## src/rtl/reg_fifo8.sv

```systemverilog
// Register-built show-ahead FIFO: DEPTH words of WIDTH bits with pointer/count bookkeeping
// and sticky overflow/underflow flags. The head word is always visible on out.
module reg_fifo8 #(
  parameter int WIDTH = 16,
  parameter int DEPTH = 8,
  localparam int AW   = $clog2(DEPTH)
) (
  input  logic             clk,
  input  logic             reset,
  input  logic [WIDTH-1:0] in,
  input  logic             push,
  input  logic             pop,
  output logic [WIDTH-1:0] out,
  output logic             full,
  output logic             empty,
  output logic [AW:0]      count,
  output logic             ovf,
  output logic             udf
);

  localparam logic [AW:0] FullCount = (AW + 1)'(DEPTH);

  logic [WIDTH-1:0] r_mem [DEPTH];
  logic [AW-1:0]    r_wp;
  logic [AW-1:0]    r_rp;
  logic [AW:0]      r_count;
  logic             r_ovf;
  logic             r_udf;

  logic             w_full;
  logic             w_empty;
  logic             w_push_ok;
  logic             w_pop_ok;
  logic [DEPTH-1:0] w_load;

  assign w_full    = (r_count == FullCount);
  assign w_empty   = (r_count == '0);
  // Reset discards requests, so nothing is accepted in a reset cycle.
  assign w_push_ok = ~reset & push & (~w_full | pop);
  assign w_pop_ok  = ~reset & pop & ~w_empty;

  always_comb begin
    w_load       = '0;
    w_load[r_wp] = w_push_ok;
  end

  // Storage carries no reset; only the word selected by wp is ever loaded.
  always_ff @(posedge clk) begin
    for (int i = 0; i < DEPTH; i++) begin
      if (w_load[i]) r_mem[i] <= in;
    end
  end

  always_ff @(posedge clk) begin
    if (reset) begin
      r_wp    <= '0;
      r_rp    <= '0;
      r_count <= '0;
      r_ovf   <= 1'b0;
      r_udf   <= 1'b0;
    end else begin
      if (w_push_ok) r_wp <= r_wp + AW'(1);
      if (w_pop_ok)  r_rp <= r_rp + AW'(1);
      unique case ({w_push_ok, w_pop_ok})
        2'b10:   r_count <= r_count + (AW + 1)'(1);
        2'b01:   r_count <= r_count - (AW + 1)'(1);
        default: r_count <= r_count;
      endcase
      if (push & w_full & ~pop) r_ovf <= 1'b1;
      if (pop & w_empty)        r_udf <= 1'b1;
    end
  end

  assign out   = w_empty ? '0 : r_mem[r_rp];
  assign full  = w_full;
  assign empty = w_empty;
  assign count = r_count;
  assign ovf   = r_ovf;
  assign udf   = r_udf;

endmodule

```

## config.mk

```make
export PLATFORM = ihp-sg13g2
export DESIGN_NAME = reg_fifo8
export DESIGN_NICKNAME = d
export VERILOG_FILES = /design/src/rtl/reg_fifo8.sv
export SDC_FILE = /design/constraint.sdc
export NUM_CORES = 1
export LEC_CHECK = 0
export BUFFER_PORTS_ARGS = -buffer_cell sg13g2_buf_2
export CORE_MARGIN = 20
export CORE_UTILIZATION = 45
export DETAILED_ROUTE_END_ITERATION = 10
export HOLD_SLACK_MARGIN = 0.08
export PLACE_DENSITY_LB_ADDON = 0.05
export SLEW_MARGIN = 25
export SYNTH_ARGS = -nofsm -noshare
export SYNTH_HDL_FRONTEND = slang
export SYNTH_SLANG_ARGS = --single-unit
export TNS_END_PERCENT = 100
```

## constraint.sdc

```tcl
create_clock -name clk -period 2.6 [get_ports clk]
set_input_delay 0 -clock clk [delete_from_list [all_inputs] [get_ports clk]]
set_output_delay 0 -clock clk [all_outputs]
set_load 0.005 [all_outputs]
```

==> impl_metrics.env, run 1 <==
export IMPL_cpMaxStageDelayCell="buf_1"
export IMPL_dr_pass1_iters=4
export IMPL_gp_congestion=0.497
export IMPL_grt_pass1_wl_microns=31500
export IMPL_avgRoutedWirePerCell_microns=28.8
export IMPL_worstSkewPairLatency_ns=0.37
export IMPL_crit_chain="buf_1, mux4_1, a22oi_1, inv_1, buf_2"
export IMPL_synth_cell_types=35
export IMPL_rrSetupSlack_ns=1.04
export IMPL_max_freq_ghz=0.578
export IMPL_finClkSkew_ns=0.00370
export IMPL_drv_fanout=1
export IMPL_cpPeakStageDelay_ns=0.43
export IMPL_yosys_mux_area_fraction=0.289
export IMPL_p_leak_nw=841
export IMPL_area_delta_synth_final_pct=22.5
export IMPL_yosys_warnings=1
export IMPL_crit_type="flop to primary output"
export IMPL_fin_crit_ns=1.73
export IMPL_startpoint_type="flop"
export IMPL_ir_drop_mv=5.64
export IMPL_multi_input_area_sq_um=4410
export IMPL_grt_usage=0.0671
export IMPL_holdWs_ns=0.173
export IMPL_io_buffers=43
export IMPL_drc=0
export IMPL_synth_simple_area_share=0.0384
export IMPL_core_area_sq_um=26800
export IMPL_grt_antenna_before_repair=0
export IMPL_synthCells=455
export IMPL_syn_avg_cell_area_sq_um=27.1
export IMPL_yosys_top_cells_count="dfrbpq_1 (143), mux2_1 (128), mux4_1 (32)"
export IMPL_crit_fanout=8
export IMPL_cp_arrival_ns=1.73
export IMPL_postRouteAntennaNets=0
export IMPL_synth_compound_area_frac=0.0232
export IMPL_drt_iter0_drc=136
export IMPL_rsz0062_at_grt="no"
export IMPL_finalHoldViolCount=0
export IMPL_setup_slack_ns=0.869
export IMPL_powerDensity_nw_per_um2=449
export IMPL_worstMarginPinSlew_ns=0.453
export IMPL_finalSetupViolCount=0
export IMPL_place_area_sq_um=13200
export IMPL_period_share=0.666
export IMPL_io_pins=44
export IMPL_critPathCaptureType="primary output"
export IMPL_synth_largest_area_cell="dfrbpq_1"
export IMPL_cts_buffers=49
export IMPL_cts_tree="built"
export IMPL_dr_total_vias=3964
export IMPL_relSlewSlack=0.819
export IMPL_cts_root_buf="buf_8"
export IMPL_synth_comb_area_leader="multiplexers"
export IMPL_wl_microns=20300
export IMPL_drive_above_1_share=0.140
export IMPL_overflow=0
export IMPL_cap_violations=0
export IMPL_cp_required_ns=2.60
export IMPL_cp_top_family="buffers and inverters"
export IMPL_std_cell_rows=43
export IMPL_ys_seq_elements=143
export IMPL_clkSlewWorstSetupHoldPaths_ns=0.03
export IMPL_design_die_area_sq_um=42300
export IMPL_hpwl_microns=14400
export IMPL_hold_path_depth=3
export IMPL_outcome="finished with violations"
export IMPL_synthFlopType="dfrbpq_1"
export IMPL_r2r_cells=6
export IMPL_tapCellCount=0
export IMPL_ctsLongestPathBuffers=3
export IMPL_violations="max-fanout violations"
export IMPL_fp_dieW_microns=206
export IMPL_min_path_type="input pin to flop"
export IMPL_diodes=0
export IMPL_seq_area_sq_um=7010
export IMPL_ys_seq_area_frac=0.568
export IMPL_fin_setup_tns_ns=0
export IMPL_final_fill_count=1366
export IMPL_pre_cts_ws_ns=1.06
export IMPL_grt_pass1_vias=4473
export IMPL_path_depth=5
export IMPL_die_y_microns=206
export IMPL_htreeDepth=5
export IMPL_synth_most_common_cell="dfrbpq_1"
export IMPL_synthTopCellsByArea="dfrbpq_1 (57%), mux2_1 (19%), mux4_1 (9.9%)"
export IMPL_stdcell_area_sq_um=15100
export IMPL_syn_area_sq_um=12300
export IMPL_start_util=0.460
export IMPL_synth_top_cell_area_share=0.568
export IMPL_grt_start_max_net_pins=17
export IMPL_cts_resized_gates=0
export IMPL_viasPerCell=5.61
export IMPL_crit_buf_inv=3
export IMPL_finalNetCount=714
export IMPL_cts_sinks=143
export IMPL_synth_xor_area_frac=0.00706
export IMPL_final_max_slew_viol_count=0
[state kept, by name, summed over array words and instances, names as in the netlist, named ones only]
signal,count
r_mem,128
count,4
r_rp,3
r_wp,3
ovf,1
udf,1
[metrics by stage]
stage | power (mW) | util | instances
global placement | 4.13 | 0.491 | 622
detailed placement | 4.15 | 0.491 | 622
finish | 6.78 | 0.563 | 707
floorplan | 3.99 | - | 597
global route | 7.01 | 0.563 | 707
CTS | 6.82 | 0.563 | 707
[logic make-up after synthesis]
group,after synthesis
other,1
flip-flops,143
XOR/XNOR,6
AO/OA/AOI/OAI,27
multiplexers,161
buffers and inverters,69
AND/OR/NAND/NOR,48
[cell usage in the layout, fill, tap and decap left out, drive strengths merged, types with 3 or more instances in the layout]
| master | netlist | layout |
|---|---|---|
| a21oi | 6 | 6 |
| a22oi | 16 | 16 |
| and3 | 5 | 5 |
| buf | 50 | 124 |
| dfrbpq | 143 | 143 |
| dlygate4sd3 | 0 | 21 |
| inv | 19 | 34 |
| mux2 | 129 | 129 |
| mux4 | 32 | 32 |
| nand2 | 3 | 3 |
| nand2b | 3 | 3 |
| nand3 | 6 | 6 |
| nand3b | 6 | 6 |
| nor2 | 10 | 10 |
| nor2b | 3 | 3 |
| nor3 | 4 | 4 |
| tiehi | 1 | 143 |
| xor2 | 4 | 4 |
[timing repair]
| action | in CTS | in global routing |
|---|---|---|
| hold endpoints to repair | 143 | 0 |
| setup buffers | 0 | 0 |
| hold buffers | 21 | 0 |
[cell type report]
cell class / instances / share of cell area
repair buffers: 96 / 0.0639
clock buffers: 49 / 0.0996
flip-flops and latches: 143 / 0.464
clock inverters: 15 / 0.00540
inverters: 19 / 0.00697
tie cells: 143 / 0.0687
multi-input cells: 242 / 0.292
[layer usage]
| layer | global-route usage | vias up | wire length, microns |
|---|---|---|---|
| Metal1 | - | 2134 | - |
| Metal2 | 0.167 | 1813 | 11100 |
| Metal3 | 0.108 | 17 | 9130 |
| Metal4 | 0 | 0 | 81 |
| Metal5 | 0 | - | 0 |
[power breakdown]
group	switching, mW	internal (mW)
logic	0.226	0.361
registers	0.121	3.43
clock network	0.799	1.84
total	1.15	5.63
[final timing paths]
kind | endpoint | from
setup / recovery | out[10] | flop
hold / removal | count[2] | reset
setup reg to reg | r_mem[2][13] | count[1]
hold reg to reg | udf | udf
[worst register-to-register path: cells and delay by family, from the launching register on]
family | cells | stage delay (ns)
flip-flops | 1 | 0.25
AND/OR/NAND/NOR | 3 | 0.61
buffers and inverters | 2 | 0.41
multiplexers | 1 | 0.17
Note: power is estimated with default switching activity, not from simulation.
==> run 2, diff against run 1 <==
Clock period 2.6 ns to 1.5 ns, I/O delays scaled along.
==> impl_metrics.env, run 2 (same netlist as run 1, synthesis figures left out) <==
export IMPL_cts_root_buf="buf_8"
export IMPL_cap_violations=0
export IMPL_crit_path_start="count[1]"
export IMPL_io_buffers=43
export IMPL_ir_drop_mv=6.49
export IMPL_std_cell_rows=43
export IMPL_dr_pass1_iters=4
export IMPL_violations="max-fanout violations"
export IMPL_drv_fanout=1
export IMPL_drt_iter0_drc=135
export IMPL_overflow=0
export IMPL_startpoint_type="flop"
export IMPL_die_y_microns=206
export IMPL_drc=0
export IMPL_grt_antenna_before_repair=0
export IMPL_largest_register_ff_count=128
export IMPL_grt_start_max_net_pins=17
export IMPL_crit_type="flop to flop"
export IMPL_avgRoutedWirePerCell_microns=29.0
export IMPL_critPathCaptureType="flop"
export IMPL_cts_buffers=49
export IMPL_ctsLongestPathBuffers=3
export IMPL_finalNetCount=726
export IMPL_cts_tree="built"
export IMPL_cts_sinks=143
export IMPL_drive_above_1_share=0.172
export IMPL_clkSlewWorstSetupHoldPaths_ns=0.03
export IMPL_final_common_cell="tiehi"
export IMPL_diodes=0
export IMPL_design_die_area_sq_um=42300
export IMPL_worstSkewPairLatency_ns=0.37
export IMPL_finalSetupViolCount=0
export IMPL_grt_pass1_wl_microns=32400
export IMPL_fin_setup_tns_ns=0
export IMPL_dr_total_vias=4067
export IMPL_relSlewSlack=0.889
export IMPL_p_int_mw=9.79
export IMPL_final_max_slew_viol_count=0
export IMPL_rr_startpoint="count[1]"
export IMPL_combPwrFrac=0.088
export IMPL_hold_start="reset"
export IMPL_powerDensity_nw_per_um2=765
export IMPL_hpwl_microns=14800
export IMPL_p_sw_frac=0.168
export IMPL_min_path_type="input pin to flop"
export IMPL_postRouteAntennaNets=0
export IMPL_instances_no_fill=719
export IMPL_fp_dieW_microns=206
export IMPL_cp_required_ns=1.75
export IMPL_htreeDepth=5
export IMPL_tapCellCount=0
export IMPL_cp_arrival_ns=1.63
export IMPL_max_freq_ghz=0.724
export IMPL_finalHoldViolCount=0
export IMPL_fin_crit_ns=1.38
export IMPL_p_total_mw=11.8
export IMPL_p_leak_nw=832
export IMPL_viasPerCell=5.66
export IMPL_dp_cells=632
export IMPL_top_register="r_mem"
export IMPL_outcome="finished with violations"
export IMPL_grt_usage=0.0691
export IMPL_gp_congestion=0.489
export IMPL_pwr_share_clk=0.389
export IMPL_p_seq_frac=0.523
export IMPL_start_util=0.460
export IMPL_core_area_sq_um=26800
export IMPL_grt_pass1_vias=4598
export IMPL_io_pins=44
export IMPL_crit_fanout=8
export IMPL_final_cell_mix="tiehi (143), dfrbpq_1 (139), mux2_1 (128)"
export IMPL_power_switching_mw=1.98
export IMPL_worstMarginPinSlew_ns=0.279
export IMPL_wl_microns=20900
export IMPL_area_delta_synth_final_pct=24.6
export IMPL_finClkSkew_ns=0.00546
export IMPL_period_share=0.921
export IMPL_final_fill_count=1361
[run 2: changes by cell type in the layout (fill, tap and decap cells not counted), moves of 4 or more]
cell      delta
buf_1        -7
buf_8        +8
buf_4        +5
buf_2        +7
dfrbpq_1     -4
dfrbpq_2     +4
[run 2: area by class of cell]
class	count	area [sq um]	share of cell area
Inverter	19	105	0.00684
Clock inverter	15	81.6	0.00531
Timing Repair Buffer	108	1220	0.0795
Tie cell	143	1040	0.0675
Sequential cell	143	7010	0.456
Clock buffer	49	1500	0.0978
Multi-Input combinational cell	242	4410	0.287
[run 2: per-layer routing]
metal | GRT usage | wire, microns | vias to the layer above
Metal1 | - | - | 2161
Metal3 | 0.111 | 9190 | 40
Metal2 | 0.172 | 11500 | 1864
Metal4 | 0 | 107 | 2
Metal5 | 0 | 39 | -
[run 2: repair_timing]
action                                 CTS  global route
gates resized for setup                  4            10
endpoints found under the hold margin  143             0
setup endpoints to repair               15            22
setup buffers                            3             1
hold buffers                            20             0
pin swaps                                3             3
[run 2: worst paths after layout]
| kind | endpoint | slack, ns | cells past startpoint |
|---|---|---|---|
| min | r_wp[0] | 0.18 | 3 |
| max | r_mem[3][6] | 0.12 | 6 |
| max reg2reg | r_mem[3][6] | 0.12 | 6 |
| min reg2reg | udf | 0.28 | 2 |
[run 2: stage by stage]
| stage | util | area [sq um] | hold WS, ns | setup slack, ns |
|---|---|---|---|---|
| global route | 0.573 | 15400 | 0.167 | -0.00172 |
| CTS | 0.571 | 15300 | 0.159 | 0.00751 |
| global placement | 0.498 | 13400 | 0.184 | 0.165 |
| finish | 0.573 | 15400 | 0.175 | 0.118 |
| detailed placement | 0.498 | 13400 | 0.182 | 0.150 |
| floorplan | - | 13400 | 0.0527 | 0.347 |
[run 2: power groups by stage]
stage                     Combinational [mW]  Sequential (mW)  Clock, mW
final                                   1.04             6.16       4.58
after global routing                    1.14             6.20       4.83
after CTS                               1.04             6.16       4.63
after detailed placement               0.992             6.20          0
after global placement                 0.977             6.19          0
after floorplan                        0.798             6.11          0
[run 2: critical path, cell delays in order, from the launching register on]
cell	delay (ns)
dfrbpq_2	0.22
or3_1	0.17
or2_1	0.17
buf_1	0.13
nand3b_1	0.08
buf_1	0.26
mux2_1	0.22
==> run 3, diff against run 2 <==
--- a/config.mk
+++ b/config.mk
@@ -6,4 +6,5 @@
 export NUM_CORES = 1
 export LEC_CHECK = 0
+export ABC_AREA = 1
 export BUFFER_PORTS_ARGS = -buffer_cell sg13g2_buf_2
 export CORE_MARGIN = 20
==> constraint.sdc (replaced) <==
create_clock -name clk -period 1.5 [get_ports clk]
set_input_delay 0.3 -clock clk [delete_from_list [all_inputs] [get_ports clk]]
set_output_delay 0.3 -clock clk [all_outputs]
set_load 0.005 [all_outputs]
==> impl_metrics.env, run 3 <==
export IMPL_crit_type="flop to primary output"
export IMPL_design_die_area_sq_um=42700
export IMPL_cp_required_ns=1.20
export IMPL_finClkSkew_ns=0.00431
export IMPL_io_buffers=43
export IMPL_pwr_share_clk=0.399
export IMPL_cts_hold_buf=0
export IMPL_instances_no_fill=1051
export IMPL_grt_pass1_wl_microns=37200
export IMPL_syn_avg_cell_area_sq_um=16.6
export IMPL_tapCellCount=0
export IMPL_drv_fanout=1
export IMPL_critPathCaptureType="primary output"
export IMPL_place_area_sq_um=14200
export IMPL_synthCells=755
export IMPL_wl_metal4_microns=359
export IMPL_fp_dieW_microns=207
export IMPL_gp_congestion=0.527
export IMPL_die_y_microns=207
export IMPL_cpPeakStageDelay_ns=0.23
export IMPL_synth_largest_area_cell="dfrbpq_1"
export IMPL_final_max_slew_viol_count=0
export IMPL_synth_most_common_cell="o21ai_1"
export IMPL_dp_cells=975
export IMPL_grt_antenna_before_repair=0
export IMPL_hpwl_microns=17400
export IMPL_startpoint_type="flop"
export IMPL_core_area_sq_um=27100
export IMPL_dr_pass1_iters=4
export IMPL_cp_top_family="buffers and inverters"
export IMPL_violations="max-fanout violations, negative setup slack"
export IMPL_synthFlopType="dfrbpq_1"
export IMPL_largest_register_ff_count=128
export IMPL_combPwrFrac=0.091
export IMPL_start_util=0.462
export IMPL_worstSkewPairLatency_ns=0.37
export IMPL_rr_startpoint="count[2]"
export IMPL_ys_seq_area_frac=0.560
export IMPL_metal2_length_microns=13200
export IMPL_final_cell_mix="o21ai_1 (179), tiehi (143), dfrbpq_1 (139)"
export IMPL_finalHoldViolCount=0
export IMPL_grt_start_max_net_pins=17
export IMPL_worstMarginPinSlew_ns=0.258
export IMPL_rsz0062_at_grt="yes"
export IMPL_setup_slack_ns=-0.139
export IMPL_p_leak_nw=786
export IMPL_cts_buffers=49
export IMPL_grt_usage=0.0759
export IMPL_ir_drop_mv=13.5
export IMPL_crit_fanout=8
export IMPL_area_delta_synth_final_pct=30.7
export IMPL_diodes=0
export IMPL_cpMaxStageDelayCell="dfrbpq_2"
export IMPL_outcome="finished with violations"
export IMPL_ys_seq_elements=143
export IMPL_p_seq_frac=0.511
export IMPL_drc=0
export IMPL_overflow=0
export IMPL_drive_above_1_share=0.206
export IMPL_stdcell_area_sq_um=16300
export IMPL_cp_arrival_ns=1.34
export IMPL_postRouteAntennaNets=0
export IMPL_fin_crit_ns=1.64
export IMPL_avgRoutedWirePerCell_microns=22.8
export IMPL_holdWs_ns=0.140
export IMPL_yosys_top_cells_count="o21ai_1 (179), dfrbpq_1 (143), nand2_1 (129)"
export IMPL_hold_start="push"
export IMPL_wl_microns=24000
export IMPL_yosys_warnings=1
export IMPL_finalNetCount=1058
export IMPL_wl_metal3_microns=10500
export IMPL_drt_iter0_drc=246
export IMPL_crit_chain="buf_1, buf_8, buf_16, mux2_1, a22oi_1, a21oi_2, buf_2"
export IMPL_p_sw_frac=0.184
export IMPL_synth_top_cell_area_share=0.560
export IMPL_min_path_type="input pin to flop"
export IMPL_clkSlewWorstSetupHoldPaths_ns=0.03
export IMPL_syn_area_sq_um=12500
export IMPL_powerDensity_nw_per_um2=699
export IMPL_synth_cell_types=26
export IMPL_viasPerCell=5.46
export IMPL_period_share=1.09
export IMPL_cts_tree="built"
export IMPL_power_switching_mw=2.11
export IMPL_std_cell_rows=43
export IMPL_finish_utilization=0.604
export IMPL_top_register="r_mem"
export IMPL_cts_sinks=143
export IMPL_htreeDepth=5
export IMPL_cts_root_buf="buf_8"
export IMPL_finalSetupViolCount=16
export IMPL_final_common_cell="o21ai_1"
export IMPL_cap_violations=0
export IMPL_fin_setup_tns_ns=-1.67
export IMPL_synthTopCellsByArea="dfrbpq_1 (56%), o21ai_1 (13%), nand2_1 (7.5%)"
export IMPL_grt_pass1_vias=5864
export IMPL_crit_buf_inv=4
export IMPL_relSlewSlack=0.897
export IMPL_dr_total_vias=5737
export IMPL_ctsLongestPathBuffers=3
export IMPL_p_int_mw=9.32
export IMPL_max_freq_ghz=0.610
export IMPL_io_pins=44
==> run 3: cell type report <==
cell class	instances	area (sq um)
tie cells	143	1040
clock buffers	49	1500
repair buffers	139	1700
inverters	63	392
clock inverters	15	81.6
fillers	1402	10700
multi-input cells	499	4610
flip-flops and latches	143	7010
==> run 3: cells by family after synthesis <==
group,count (synthesis),share of synthesized area
AND/OR/NAND/NOR,216,0.138
flip-flops,143,0.560
XOR/XNOR,1,0.00116
AO/OA/AOI/OAI,266,0.201
buffers and inverters,112,0.0766
multiplexers,16,0.0232
other,1,0.000580
==> run 3: worst paths after layout <==
| check | endpoint | slack, ns | cells after the start |
|---|---|---|---|
| worst max-delay path | out[14] | -0.14 | 7 |
| worst max register to register | r_mem[0][13] | 0.10 | 9 |
| worst min-delay path | ovf | 0.14 | 3 |
| worst min register to register | udf | 0.28 | 2 |
==> run 3: per-layer routing <==
layer | part of all wire | vias up | GRT usage
Metal5 | 0.00092 | - | 0
Metal3 | 0.44 | 95 | 0.123
Metal1 | - | 3084 | -
Metal2 | 0.55 | 2554 | 0.187
Metal4 | 0.015 | 4 | 0
==> run 3: worst register-to-register path: stages, from the launching register on <==
cell and delay [ns]:
dfrbpq_2 0.21, nor2_2 0.05, buf_1 0.08, nand4_1 0.05, nand3_1 0.17, nor2_2 0.18
nand2_2 0.27, buf_4 0.16, nand2_1 0.05, o21ai_1 0.05
==> run 3: metrics by stage <==
step	power, mW	setup WS [ns]
after floorplan	6.44	0.325
after global placement	6.79	0.0295
after detailed placement	6.83	-0.0145
after CTS	11.5	-0.150
after global routing	11.8	-0.240
final	11.4	-0.139
==> run 3: timing repair <==
action | 4_1_cts | 5_1_grt
setup buffers | 6 | 7
resized for setup | 49 | 24
pin swaps | 9 | 18
setup endpoints to repair | 16 | 38
==> run 3: power by group through the flow <==
| stage | Sequential [mW] | Combinational, mW | Clock [mW] |
|---|---|---|---|
| finish | 5.84 | 1.04 | 4.56 |
| detailed placement | 5.87 | 0.958 | 0 |
| floorplan | 5.82 | 0.621 | 0 |
| global route | 5.86 | 1.17 | 4.80 |
| CTS | 5.83 | 1.02 | 4.60 |
| global placement | 5.86 | 0.934 | 0 |
